**src/rtl/instr_bus_responder.sv**
```systemverilog
// Instruction-cache refill responder: one 16-byte line per four-phase bus handshake,
// assembled from four sequential 32-bit reads on a single-outstanding req/gnt/rvalid port.
module instr_bus_responder #(
  parameter int unsigned BUS_ADDRESS_WIDTH = 20
) (
  input  logic                         clk_i,
  input  logic                         rst_ni,
  input  logic                         bus_valid_i,
  input  logic [BUS_ADDRESS_WIDTH-5:0] bus_addr_i,
  output logic [127:0]                 bus_data_o,
  output logic                         bus_valid_o,
  output logic                         mem_req_o,
  output logic [BUS_ADDRESS_WIDTH-3:0] mem_addr_o,
  input  logic                         mem_gnt_i,
  input  logic [31:0]                  mem_rdata_i,
  input  logic                         mem_rvalid_i,
  output logic                         busy_o
);

  typedef enum logic [1:0] {StIdle, StReq, StWait, StAck} state_e;

  state_e                       state_q;
  logic [1:0]                   beat_q;
  logic [BUS_ADDRESS_WIDTH-5:0] line_addr_q;
  logic [127:0]                 data_q;
  logic                         bus_valid_q;
  logic                         mem_req_q;
  logic                         busy_q;

  always_ff @(posedge clk_i or negedge rst_ni) begin
    if (!rst_ni) begin
      state_q     <= StIdle;
      beat_q      <= 2'd0;
      line_addr_q <= '0;
      data_q      <= '0;
      bus_valid_q <= 1'b0;
      mem_req_q   <= 1'b0;
      busy_q      <= 1'b0;
    end else begin
      case (state_q)
        StIdle: begin
          if (bus_valid_i) begin
            line_addr_q <= bus_addr_i;
            beat_q      <= 2'd0;
            mem_req_q   <= 1'b1;
            busy_q      <= 1'b1;
            state_q     <= StReq;
          end
        end
        StReq: begin
          // Request and address are held until the memory grants.
          if (mem_gnt_i) begin
            mem_req_q <= 1'b0;
            state_q   <= StWait;
          end
        end
        StWait: begin
          if (mem_rvalid_i) begin
            data_q[{beat_q, 5'd0} +: 32] <= mem_rdata_i;
            if (beat_q == 2'd3) begin
              bus_valid_q <= 1'b1;
              state_q     <= StAck;
            end else begin
              beat_q    <= beat_q + 2'd1;
              mem_req_q <= 1'b1;
              state_q   <= StReq;
            end
          end
        end
        StAck: begin
          // Full four-phase return: leave only once the cache has dropped its request.
          if (!bus_valid_i) begin
            bus_valid_q <= 1'b0;
            busy_q      <= 1'b0;
            beat_q      <= 2'd0;
            state_q     <= StIdle;
          end
        end
        default: begin
          bus_valid_q <= 1'b0;
          mem_req_q   <= 1'b0;
          busy_q      <= 1'b0;
          state_q     <= StIdle;
        end
      endcase
    end
  end

  assign bus_data_o  = data_q;
  assign bus_valid_o = bus_valid_q;
  assign mem_req_o   = mem_req_q;
  assign mem_addr_o  = {line_addr_q, beat_q};
  assign busy_o      = busy_q;

endmodule

```
**config.mk**
```make
export PLATFORM = asap7
export DESIGN_NAME = instr_bus_responder
export DESIGN_NICKNAME = d
export VERILOG_FILES = /design/src/rtl/instr_bus_responder.sv
export SDC_FILE = /design/constraint.sdc
export NUM_CORES = 1
export LEC_CHECK = 0
export BUFFER_PORTS_ARGS = -buffer_cell BUFx4_ASAP7_75t_R
export CAP_MARGIN = 40
export CORE_MARGIN = 1
export CORE_UTILIZATION = 54
export CORNER = BC
export DETAILED_ROUTE_END_ITERATION = 6
export PLACE_DENSITY = 0.84
export RECOVER_POWER = 100
export SLEW_MARGIN = 10
export SYNTH_ARGS = -nofsm -noshare
export SYNTH_HDL_FRONTEND = slang
export SYNTH_SLANG_ARGS = --single-unit
```
**constraint.sdc**
```tcl
# times in ps, capacitances in fF
create_clock -name clk_i -period 239 [get_ports clk_i]
set_input_delay 47.8 -clock clk_i [delete_from_list [all_inputs] [get_ports clk_i]]
set_output_delay 47.8 -clock clk_i [all_outputs]
set_load 3 [all_outputs]
```
* Yosys cells after proc, flatten, opt, wreduce, memory -nomap -nowiden *
Index checks and enable logic that the tools add are counted.

storage, ports and cells
  output and inout port bits = 149
  input bits = 53
  register bits after elaboration = 151

cells by class
  multiplexer cells = 21
  add/sub/neg operators = 2
  shift operators = 2
  reduce and logical (&&, ||, !) cells = 12
  equal/unequal tests = 10

operator list
  operator                                                                   number
  128-bit bitwise mux                                                        1
  32-bit by 9-bit variable shift with 128-bit output (first input constant)  1
  32-bit by 9-bit indexed part select with 128-bit output                    1
  2-bit two-way mux                                                          8
  2-bit inequality test (second input constant)                              6
  5-bit AND reduction                                                        2
  7-bit negation with 9-bit output                                           1
  2-bit one-hot mux with 4 select lines                                      1
  4-bit AND reduction                                                        2
  1-bit two-way mux                                                          7
  2-bit == test (second input constant)                                      3
  2-bit one-hot mux with 3 select lines                                      1
  3-bit nonzero test                                                         2
  1-bit one-hot mux with 2 select lines                                      2
  2-bit AND reduction                                                        2
  2-bit nonzero test                                                         2
  1-bit one-hot mux with 3 select lines                                      1
  3-bit AND reduction                                                        1
  2-bit by 1-bit adder with 2-bit output (second input constant)             1
  2-bit by 1-bit == test with 1-bit output (second input constant)           1
  2-bit zero test                                                            1

* Longest topological paths before layout *
Gate-level depths: netlist of run 1.

  word-level depth = 4
  gate-level depth with buffers = 7
  gate-level depth less buffers = 4

* Least setup slack after synthesis of run 1 *
No wires, ideal clock.

  kind = register to register
  start point = reg state_q[1]
  end point = reg data_q[36] (netlist: bus_data_o[36])
  stages on the path, launching flop included = 7
  setup slack = 62.7 ps
  required time = 224.4 ps
  arrival = 161.7 ps
  path buffers = 3
  cells stage by stage = DFFASRHQNx1 > BUFx4f > OR4x1 > BUFx6f > BUFx12f > NAND2x1 > OA21x2

on the way
  word-level cells in the longest chain between the ends = 2

ends and longest elaborated chain
  item                                  RTL line  source
  start: declaration                    22        state_e state_q;
  start signal: assignment              32        state_q <= StIdle;
  start signal: assignment              47        state_q <= StReq;
  start signal: assignment              54        state_q <= StWait;
  2-bit == test                         40        case (state_q)
  2-bit AND reduction (no source line)  --
  end signal: indexed assignment        59        data_q[{beat_q, 5'd0} +: 32] <= mem_rdata_i;
  end: declaration                      25        logic [127:0] data_q;

No other way between the ends.
A chain may end at the register's enable or synchronous reset.

* Worst setup path after layout of run 1 *
  start point = reg state_q[1]
  end point = reg data_q[29] (netlist: bus_data_o[29])

The elaborated chain is that of the path after synthesis.

==> results of run 1 <==
==> sequential cells by signal, indices dropped and copies added, names as in the netlist <==
register and count:
beat_q 2, bus_valid_o 1, busy_o 1, mem_req_o 1, state_q 2, line_addr_q 16, bus_data_o 128
==> metal layers <==
metal | up-vias | GRT usage, % | part of all wire (%)
M7 | - | 0 | 0
M6 | 0 | 0 | 0
M5 | 0 | 3.135 | 3.5
M4 | 96 | 5.396 | 14
M3 | 460 | 18.26 | 46
M2 | 3634 | 24.32 | 37
M1 | 2562 | - | -
==> cell type report <==
cell class                      instances  area [µm²]  share of cell area (%)
Inverter                              153       6.707                   5.136
Timing Repair Buffer                  224       22.47                   17.21
Tap cell                               98       2.858                   2.188
Sequential cell                       151       57.24                   43.84
Clock inverter                          9      0.7290                  0.5583
Multi-Input combinational cell        323       29.42                   22.53
Clock buffer                           23       4.549                   3.484
Tie cell                              151       6.605                   5.058
==> report_power, final <==
group	internal [mW]	switching [mW]	total [mW]
registers	1.63	0.357	1.99
logic	1.34	1.13	2.48
clock network	0.550	0.376	0.926
==> worst max-delay path, cell delays in order (launching register included) <==
cell and delay (ps):
DFFASRHQNx1 57, INVx1 36, AND5x1 40, BUFx3 38, NOR2x1 14, AO21x1 18
==> cell families after synthesis <==
| logic type | Yosys count |
|---|---|
| AO/OA/AOI/OAI | 165 |
| other | 1 |
| buffers and inverters | 188 |
| AND/OR/NAND/NOR | 158 |
| flip-flops | 151 |
==> per-stage QoR <==
stage                     area [µm²]  worst slack [ps]
after detailed placement       125.2             31.94
after CTS                      130.5             30.51
final                          130.6             24.29
after global routing           130.6             14.59
after global placement         125.2             35.40
after floorplan                104.5             62.70
==> cells in the final DEF (no fill, tap or decap), types with 4 or more instances in the layout <==
cell	count
BUFx6f	4
NOR2x1	114
BUFx4	201
NAND2x1	34
AO21x1	120
BUFx2	20
OA21x2	34
DFFASRHQNx1	151
BUFx12	4
INVx3	5
INVx1	152
TIEHIx1	151
BUFx10	16
==> path summary, 6_finish.rpt <==
kind                                start               to  slack [ps]  cells past startpoint
max in group asynchronous          rst_ni   line_addr_q[3]         105                      3
min in group asynchronous          rst_ni  bus_data_o[110]          22                      2
setup / recovery               state_q[1]   bus_data_o[29]          24                      5
setup reg to reg               state_q[1]   bus_data_o[29]          24                      5
hold reg to reg                    busy_o           busy_o          41                      1
hold / removal             bus_addr_i[14]  line_addr_q[14]           3                      2
==> impl_metrics.toml, run 1 <==
[sta]
tightest_slew_ps = 185.3
slew_headroom_pct = 42.09
finalSetupTns_ps = 0
fmax_mhz = 4657
setup-violations-final = 0
finalCritPeriodShare_pct = 89.84
min_period_ps = 214.7
skew_ps = 3.303
grt_setup_unrepaired = "false"
holdWs_ps = 3.490
final_max_slew_viol_count = 0
hold_violations = 0

[cells_and_area]
insertedDiodeCount = 0
syn2layout_area_growth_pct = 33.39
fin_cells = 1132
nFillCells = 924
layout.nets = 1074
drive_gt1_share_pct = 29.01
fin_util_pct = 73.70

[setup_path]
arrival_ps = 270
path_class = "reg2reg"
worstSetupEndpointType = "flop"
crit_required_ps = 295
cp_max_fo = 28
worstSetupStartpointType = "flop"

[yosys]
syn_inst = 663
ys_async_sr_fraction_pct = 100.0
synth.most_common_cell = "DFFASRHQNx1"
syn_avg_cell_area_um2 = 0.1476
synthTopCellsByCount = "DFFASRHQNx1 (151), INVx1 (149), AO21x1 (120)"
synth_adder_area_share_pct = 0
synth_seq_area_share_pct = 58.47
synth_top_area_share_pct = 58.47
yosysWarnings = 1
ys_seq_elements = 151
yosys.area.top_type = "DFFASRHQNx1"
synth.area.top_cells = "DFFASRHQNx1 (58%), AO21x1 (11%), NOR2x1 (10%)"
synth_comb_area_leader = "compound AO/OA/AOI/OAI gates"
synth_ff_type = "DFFASRHQNx1"
synth.distinct_cells = 28
synth_compound_area_share_pct = 15.73
synth_xor_area_share_pct = 0
synthesis.area_um2 = 97.89
synthSimpleGateAreaFrac_pct = 14.28

[power]
p_total_mw = 5.392
p_leak_nw = 66.95
ir_worst_vdd_v = 0.009683
power_per_cell_area_nw_per_um2 = 41300

[drt]
wl_per_cell_um = 1.767
dr_wl_m3_um = 927
drt-initial-drc-count = 241
via_per_inst = 5.965
ant_nets = 0
vias = 6752
wl_m2_um = 731
drc = 0
routed-wl-m4_um = 272
wl_um = 2000
drtPass1Iterations = 3

[clock_network]
cts_setup_buffers = 0
h-tree-depth = 4
clock-sinks = 151
cts_resized = 0
cts_tree = "built"
cts.reportedPaths.clkPinSlew_ps = 12
cts_hold_buf = 0
cts_buffer_depth = 2
cts_buffers = 17
clkLatencyLatePin_ps = 61
cts_root_buffer = "BUFx4"

[place]
io_buffer_count = 201
dp_hpwl_um = 1454
place_inst = 1092
place.gp.congestion = 0.5634

[status]
outcome = "completed"

[floorplan]
chipHeight_um = 15.46
die_x_um = 15.46
coreArea_um2 = 177.2
start_util_pct = 55.25
ios = 202
rows = 49
dieArea_um2 = 239.1

[grt]
grt_pass1_wl_um = 3192
grt_usage_pct = 10.25
grt_start_max_net_pins = 65
grt_overflow = 0
grt_pass1_vias = 6313

[hold_path]
hold_class = "in2reg"

[run]
cap_violations = 0
(Power assumes the default switching activity.)
==> run 2: changes to the inputs <==
--- a/config.mk
+++ b/config.mk
@@ -5,13 +5,13 @@
 export SDC_FILE = /design/constraint.sdc
 export NUM_CORES = 1
 export LEC_CHECK = 0
-export BUFFER_PORTS_ARGS = -buffer_cell BUFx4_ASAP7_75t_R
 export CAP_MARGIN = 40
 export CORE_MARGIN = 1
-export CORE_UTILIZATION = 54
+export CORE_UTILIZATION = 63
 export CORNER = BC
 export DETAILED_ROUTE_END_ITERATION = 6
-export PLACE_DENSITY = 0.84
+export DONT_BUFFER_PORTS = 1
+export PLACE_DENSITY = 0.83
 export RECOVER_POWER = 100
 export SLEW_MARGIN = 10
 export SYNTH_ARGS = -nofsm -noshare
==> run 2 against run 1 <==
The run now ends with max-capacitance violations, max-slew violations unresolved. Final cell count fell by 13%. First-iteration DRC count fell by 18%. Sequential share of layout area rose by 5.9 points. Sequential power barely moved. Non-clock buffer count fell by 135. Largest power group is now sequential cells. Highest routed layer unchanged.
==> impl_metrics.toml, run 2 (same netlist as run 1, synthesis figures left out) <==
[status]
outcome = "complete, but fails checks"
violations = "max-capacitance violations, max-slew violations"

[floorplan]
coreArea_um2 = 150.9
dieArea_um2 = 209.2
chipHeight_um = 14.47
ios = 202
die_x_um = 14.47
rows = 45
start_util_pct = 64.87

[setup_path]
cp_slowest_cell = "BUFx2"
worstPathCellList = "BUFx2"
path_class = "in2async"
crit_required_ps = 332
arrival_ps = 319
cp_top_family = "buffers and inverters"
cp_max_fo = 151
worstSetupEndpointType = "async pin"
critPathBufInv = 1
cpPeakStageDelay_ps = 112
worstSetupStartpointType = "input pin"

[drt]
drc = 0
routed-wl-m4_um = 263
wl_per_cell_um = 1.982
ant_nets = 0
vias = 6448
dr_wl_m3_um = 959
wl_um = 1958
drt-initial-drc-count = 197
drtPass1Iterations = 4
via_per_inst = 6.526
wl_m2_um = 633

[cells_and_area]
final_common_cell = "INVx1"
syn2layout_area_growth_pct = 17.52
largest_reg_flops = 128
nFillCells = 672
layout_common_cells = "INVx1 (153), DFFASRHQNx1 (151), TIEHIx1 (151)"
drive_gt1_share_pct = 18.15
insertedDiodeCount = 0
final_cell_area_um2 = 115.0
layout.nets = 939

[sta]
setup-violations-final = 0
min_period_ps = 226.4
final_max_slew_viol_count = 152
finalSetupTns_ps = 0
tightest_slew_ps = 656.4
hold_violations = 0
skew_ps = 3.214
grt_setup_unrepaired = "false"
setup_slack_ps = 12.60
fmax_mhz = 4417
slew_headroom_pct = -105.1
finalCritPeriodShare_pct = 94.73

[clock_network]
cts_buffer_depth = 2
cts_setup_buffers = 0
clock-sinks = 151
cts_root_buffer = "BUFx4"
cts_hold_buf = 69
clkLatencyLatePin_ps = 61
cts.reportedPaths.clkPinSlew_ps = 12
cts_buffers = 17
h-tree-depth = 4
cts_tree = "built"

[place]
dp_hpwl_um = 1325
postPlaceCellArea_um2 = 104.2
dpl_worst_slack_ps = 48.43
io_buffer_count = 0
place.gp.congestion = 0.5785

[hold_path]
hold_class = "in2reg"

[power]
ir_worst_vdd_v = 0.01032
power_per_cell_area_nw_per_um2 = 41330
p_leak_nw = 51.58

[grt]
grt_pass1_vias = 5956
grt_overflow = 0
grt_start_max_net_pins = 152
grt_pass1_wl_um = 3115
grt_usage_pct = 11.55

[run]
cap_violations = 1
## run 2: cell types whose count changed in the layout (fill, tap and decap cells not counted), sizes merged
| cell | delta |
|---|---|
| INV | -5 |
| BUF | -131 |
## run 2: through the flow
step	util, %	power, mW	cells	hold slack, ps
global placement	69.05	3.649	879	38.97
finish	76.23	4.754	988	2.781
global route	76.23	4.891	988	0.05196
CTS	76.03	4.747	979	0.09508
floorplan	-	3.555	813	30.90
detailed placement	69.05	3.682	879	38.86
## run 2: power by group
group	total, mW	switching (mW)	leakage [nW]	internal, mW
clock network	0.945	0.357	4.97	0.588
registers	2.01	0.367	18.3	1.65
logic	1.80	1.05	28.3	0.742
## run 2: path summary, 6_finish.rpt
kind / start / to / slack (ps) / cells past startpoint
max in group clk_i: beat_q[1] / bus_data_o[47] / 18 / 5
min: bus_valid_i / beat_q[0] / 3 / 3
min reg2reg: busy_o / busy_o / 42 / 1
max: rst_ni / busy_o / 13 / 1
min in group asynchronous: rst_ni / bus_data_o[111] / 34 / 1
max reg2reg: beat_q[1] / bus_data_o[47] / 18 / 5
## run 2: final cells by class
cell class                 count  area [µm²]  share of cell area [%]
clock buffer                  27       5.045                   4.385
clock inverter                 4      0.3499                  0.3042
inverter                     153       6.692                   5.818
multi-input combinational    323       29.58                   25.72
sequential                   151       57.24                   49.76
tap                           90       2.624                   2.281
tie                          151       6.605                   5.741
timing repair buffer          89       6.896                   5.995
## run 2: tightest hold or removal path, cell delays in order
cell and delay (ps):
AND2x2 12, AOI211x1 9, OAI21x1 7
## run 2: metal layers
layer | vias up | share of wire (%) | global-route usage, %
M3 | 581 | 49 | 22.62
M4 | 119 | 13 | 5.111
M6 | 0 | 0 | 0
M5 | 0 | 5.2 | 4.244
M1 | 2291 | - | -
M7 | - | 0 | 0
M2 | 3457 | 32 | 25.29
==> run 3: changes to the inputs <==
--- a/config.mk
+++ b/config.mk
@@ -11,7 +11,7 @@
 export CORNER = BC
 export DETAILED_ROUTE_END_ITERATION = 6
 export DONT_BUFFER_PORTS = 1
-export PLACE_DENSITY = 0.83
+export PLACE_DENSITY = 0.81
 export RECOVER_POWER = 100
 export SLEW_MARGIN = 10
 export SYNTH_ARGS = -nofsm -noshare
==> run 3 against run 2 <==
The flow still finishes with violations (max-capacitance violations, max-slew violations). Final cell count is 0.30% lower. Clock skew is 0.96 ps higher. Via count grew 1.1%. Utilization is 0.40 points lower. Flip-flop and latch count did not move.
==> impl_metrics.toml, run 3 (same netlist as run 1, synthesis figures left out) <==
[floorplan]
ios = 202
chipHeight_um = 14.47
rows = 45
start_util_pct = 64.87
die_x_um = 14.47
coreArea_um2 = 150.9
dieArea_um2 = 209.2

[power]
p_total_mw = 4.698
ir_worst_vdd_v = 0.009485
p_leak_nw = 51.20
power_per_cell_area_nw_per_um2 = 41050

[clock_network]
cts_root_buffer = "BUFx4"
cts_buffers = 17
cts_buffer_depth = 2
cts_setup_buffers = 0
h-tree-depth = 4
clkLatencyLatePin_ps = 62
clock-sinks = 151
cts_tree = "built"
cts.reportedPaths.clkPinSlew_ps = 13

[drt]
drt-initial-drc-count = 216
wl_um = 1989
drc = 0
drtPass1Iterations = 4
ant_nets = 0
wl_per_cell_um = 2.019
via_per_inst = 6.621
vias = 6522

[setup_path]
cp_slowest_cell = "BUFx2"
crit_end = "line_addr_q[6]"
worstSetupEndpointType = "async pin"
crit_path_frequent_cell = "BUFx2"
path_class = "in2async"
worstPathCellList = "BUFx2 > BUFx2"
startpoint = "rst_ni"
worstSetupStartpointType = "input pin"
critPathBufInv = 2
r2r_end = "line_addr_q[4]"
cp_max_fo = 151
crit_required_ps = 327
arrival_ps = 304
cpPeakStageDelay_ps = 151
reg2regPathDepth = 5
reg2reg_slack_ps = 24
path_depth = 2
cp_top_family = "buffers and inverters"
r2r-start = "state_q[0]"

[place]
dp_hpwl_um = 1367
place_inst = 880
place.gp.congestion = 0.5870
io_buffer_count = 0

[run]
cap_violations = 1

[cells_and_area]
drive_gt1_share_pct = 17.88
insertedDiodeCount = 0
layout.nets = 936
final_common_cell = "INVx1"
layout_common_cells = "INVx1 (152), DFFASRHQNx1 (151), TIEHIx1 (151)"
nFillCells = 706
fin_cells = 985
largest_reg_flops = 128
syn2layout_area_growth_pct = 16.90
fin_util_pct = 75.84

[grt]
grt_use_m4_pct = 5.281
m2_usage_pct = 26.28
grt_pass1_wl_um = 3121
grt_overflow = 0
grt_util_m3_pct = 22.08
grt_pass1_vias = 5998
grt_start_max_net_pins = 152
grt_usage_pct = 11.63
grt_busiest_layer = "M2"

[sta]
grt_setup_unrepaired = "false"
finalCritPeriodShare_pct = 90.38
min_period_ps = 216.0
fmax_mhz = 4629
skew_ps = 4.171
final_max_slew_viol_count = 152
slew_headroom_pct = -73.37
holdWs_ps = 2.258
setup-violations-final = 0
tightest_slew_ps = 554.8
finalSetupTns_ps = 0
hold_violations = 0

[hold_path]
hold_class = "in2reg"

[status]
outcome = "complete, but fails checks"
violations = "max-capacitance violations, max-slew violations"
run 3: timing repair:
item,CTS,global route
endpoints found under the setup margin,0,0
hold endpoints to repair,298,20
hold buffers,67,7
run 3: worst min-delay path by stage:
| stage | from | end | cells after the start |
|---|---|---|---|
| detailed placement | rst_ni | bus_data_o[11] | 0 |
| global route | mem_rvalid_i | state_q[0] | 3 |
| floorplan | rst_ni | beat_q[0] | 0 |
| global placement | rst_ni | bus_data_o[53] | 0 |
| finish | mem_rvalid_i | state_q[0] | 3 |
| CTS | mem_rvalid_i | beat_q[0] | 3 |
run 3: metrics by stage:
step | setup slack, ps | instance area [µm²]
2_1_floorplan | 62.70 | 104.5
3_3_place_gp | 42.48 | 104.2
3_5_place_dp | 40.60 | 104.2
4_1_cts | 36.63 | 114.3
5_1_grt | 14.13 | 114.4
6_report | 22.99 | 114.4
run 3: layer usage:
layer | routed length (µm) | share of wire (%)
M2 | 642 | 32
M3 | 955 | 48
M4 | 303 | 15
M5 | 88 | 4.4
M6 | 0 | 0
M7 | 0 | 0
run 3: area by class of cell:
cell class / instances / area, µm² / share of cell area (%)
Clock buffer: 25 / 4.622 / 4.039
Inverter: 153 / 6.721 / 5.873
Timing Repair Buffer: 86 / 6.751 / 5.899
Multi-Input combinational cell: 323 / 29.41 / 25.70
Clock inverter: 6 / 0.4666 / 0.4077
Sequential cell: 151 / 57.24 / 50.02
Tap cell: 90 / 2.624 / 2.293
Tie cell: 151 / 6.605 / 5.771
run 3: where the power goes:
group	internal, mW	total (mW)	switching, mW
clock network	0.538	0.899	0.360
logic	0.738	1.79	1.05
registers	1.64	2.01	0.369
total	2.92	4.70	1.78
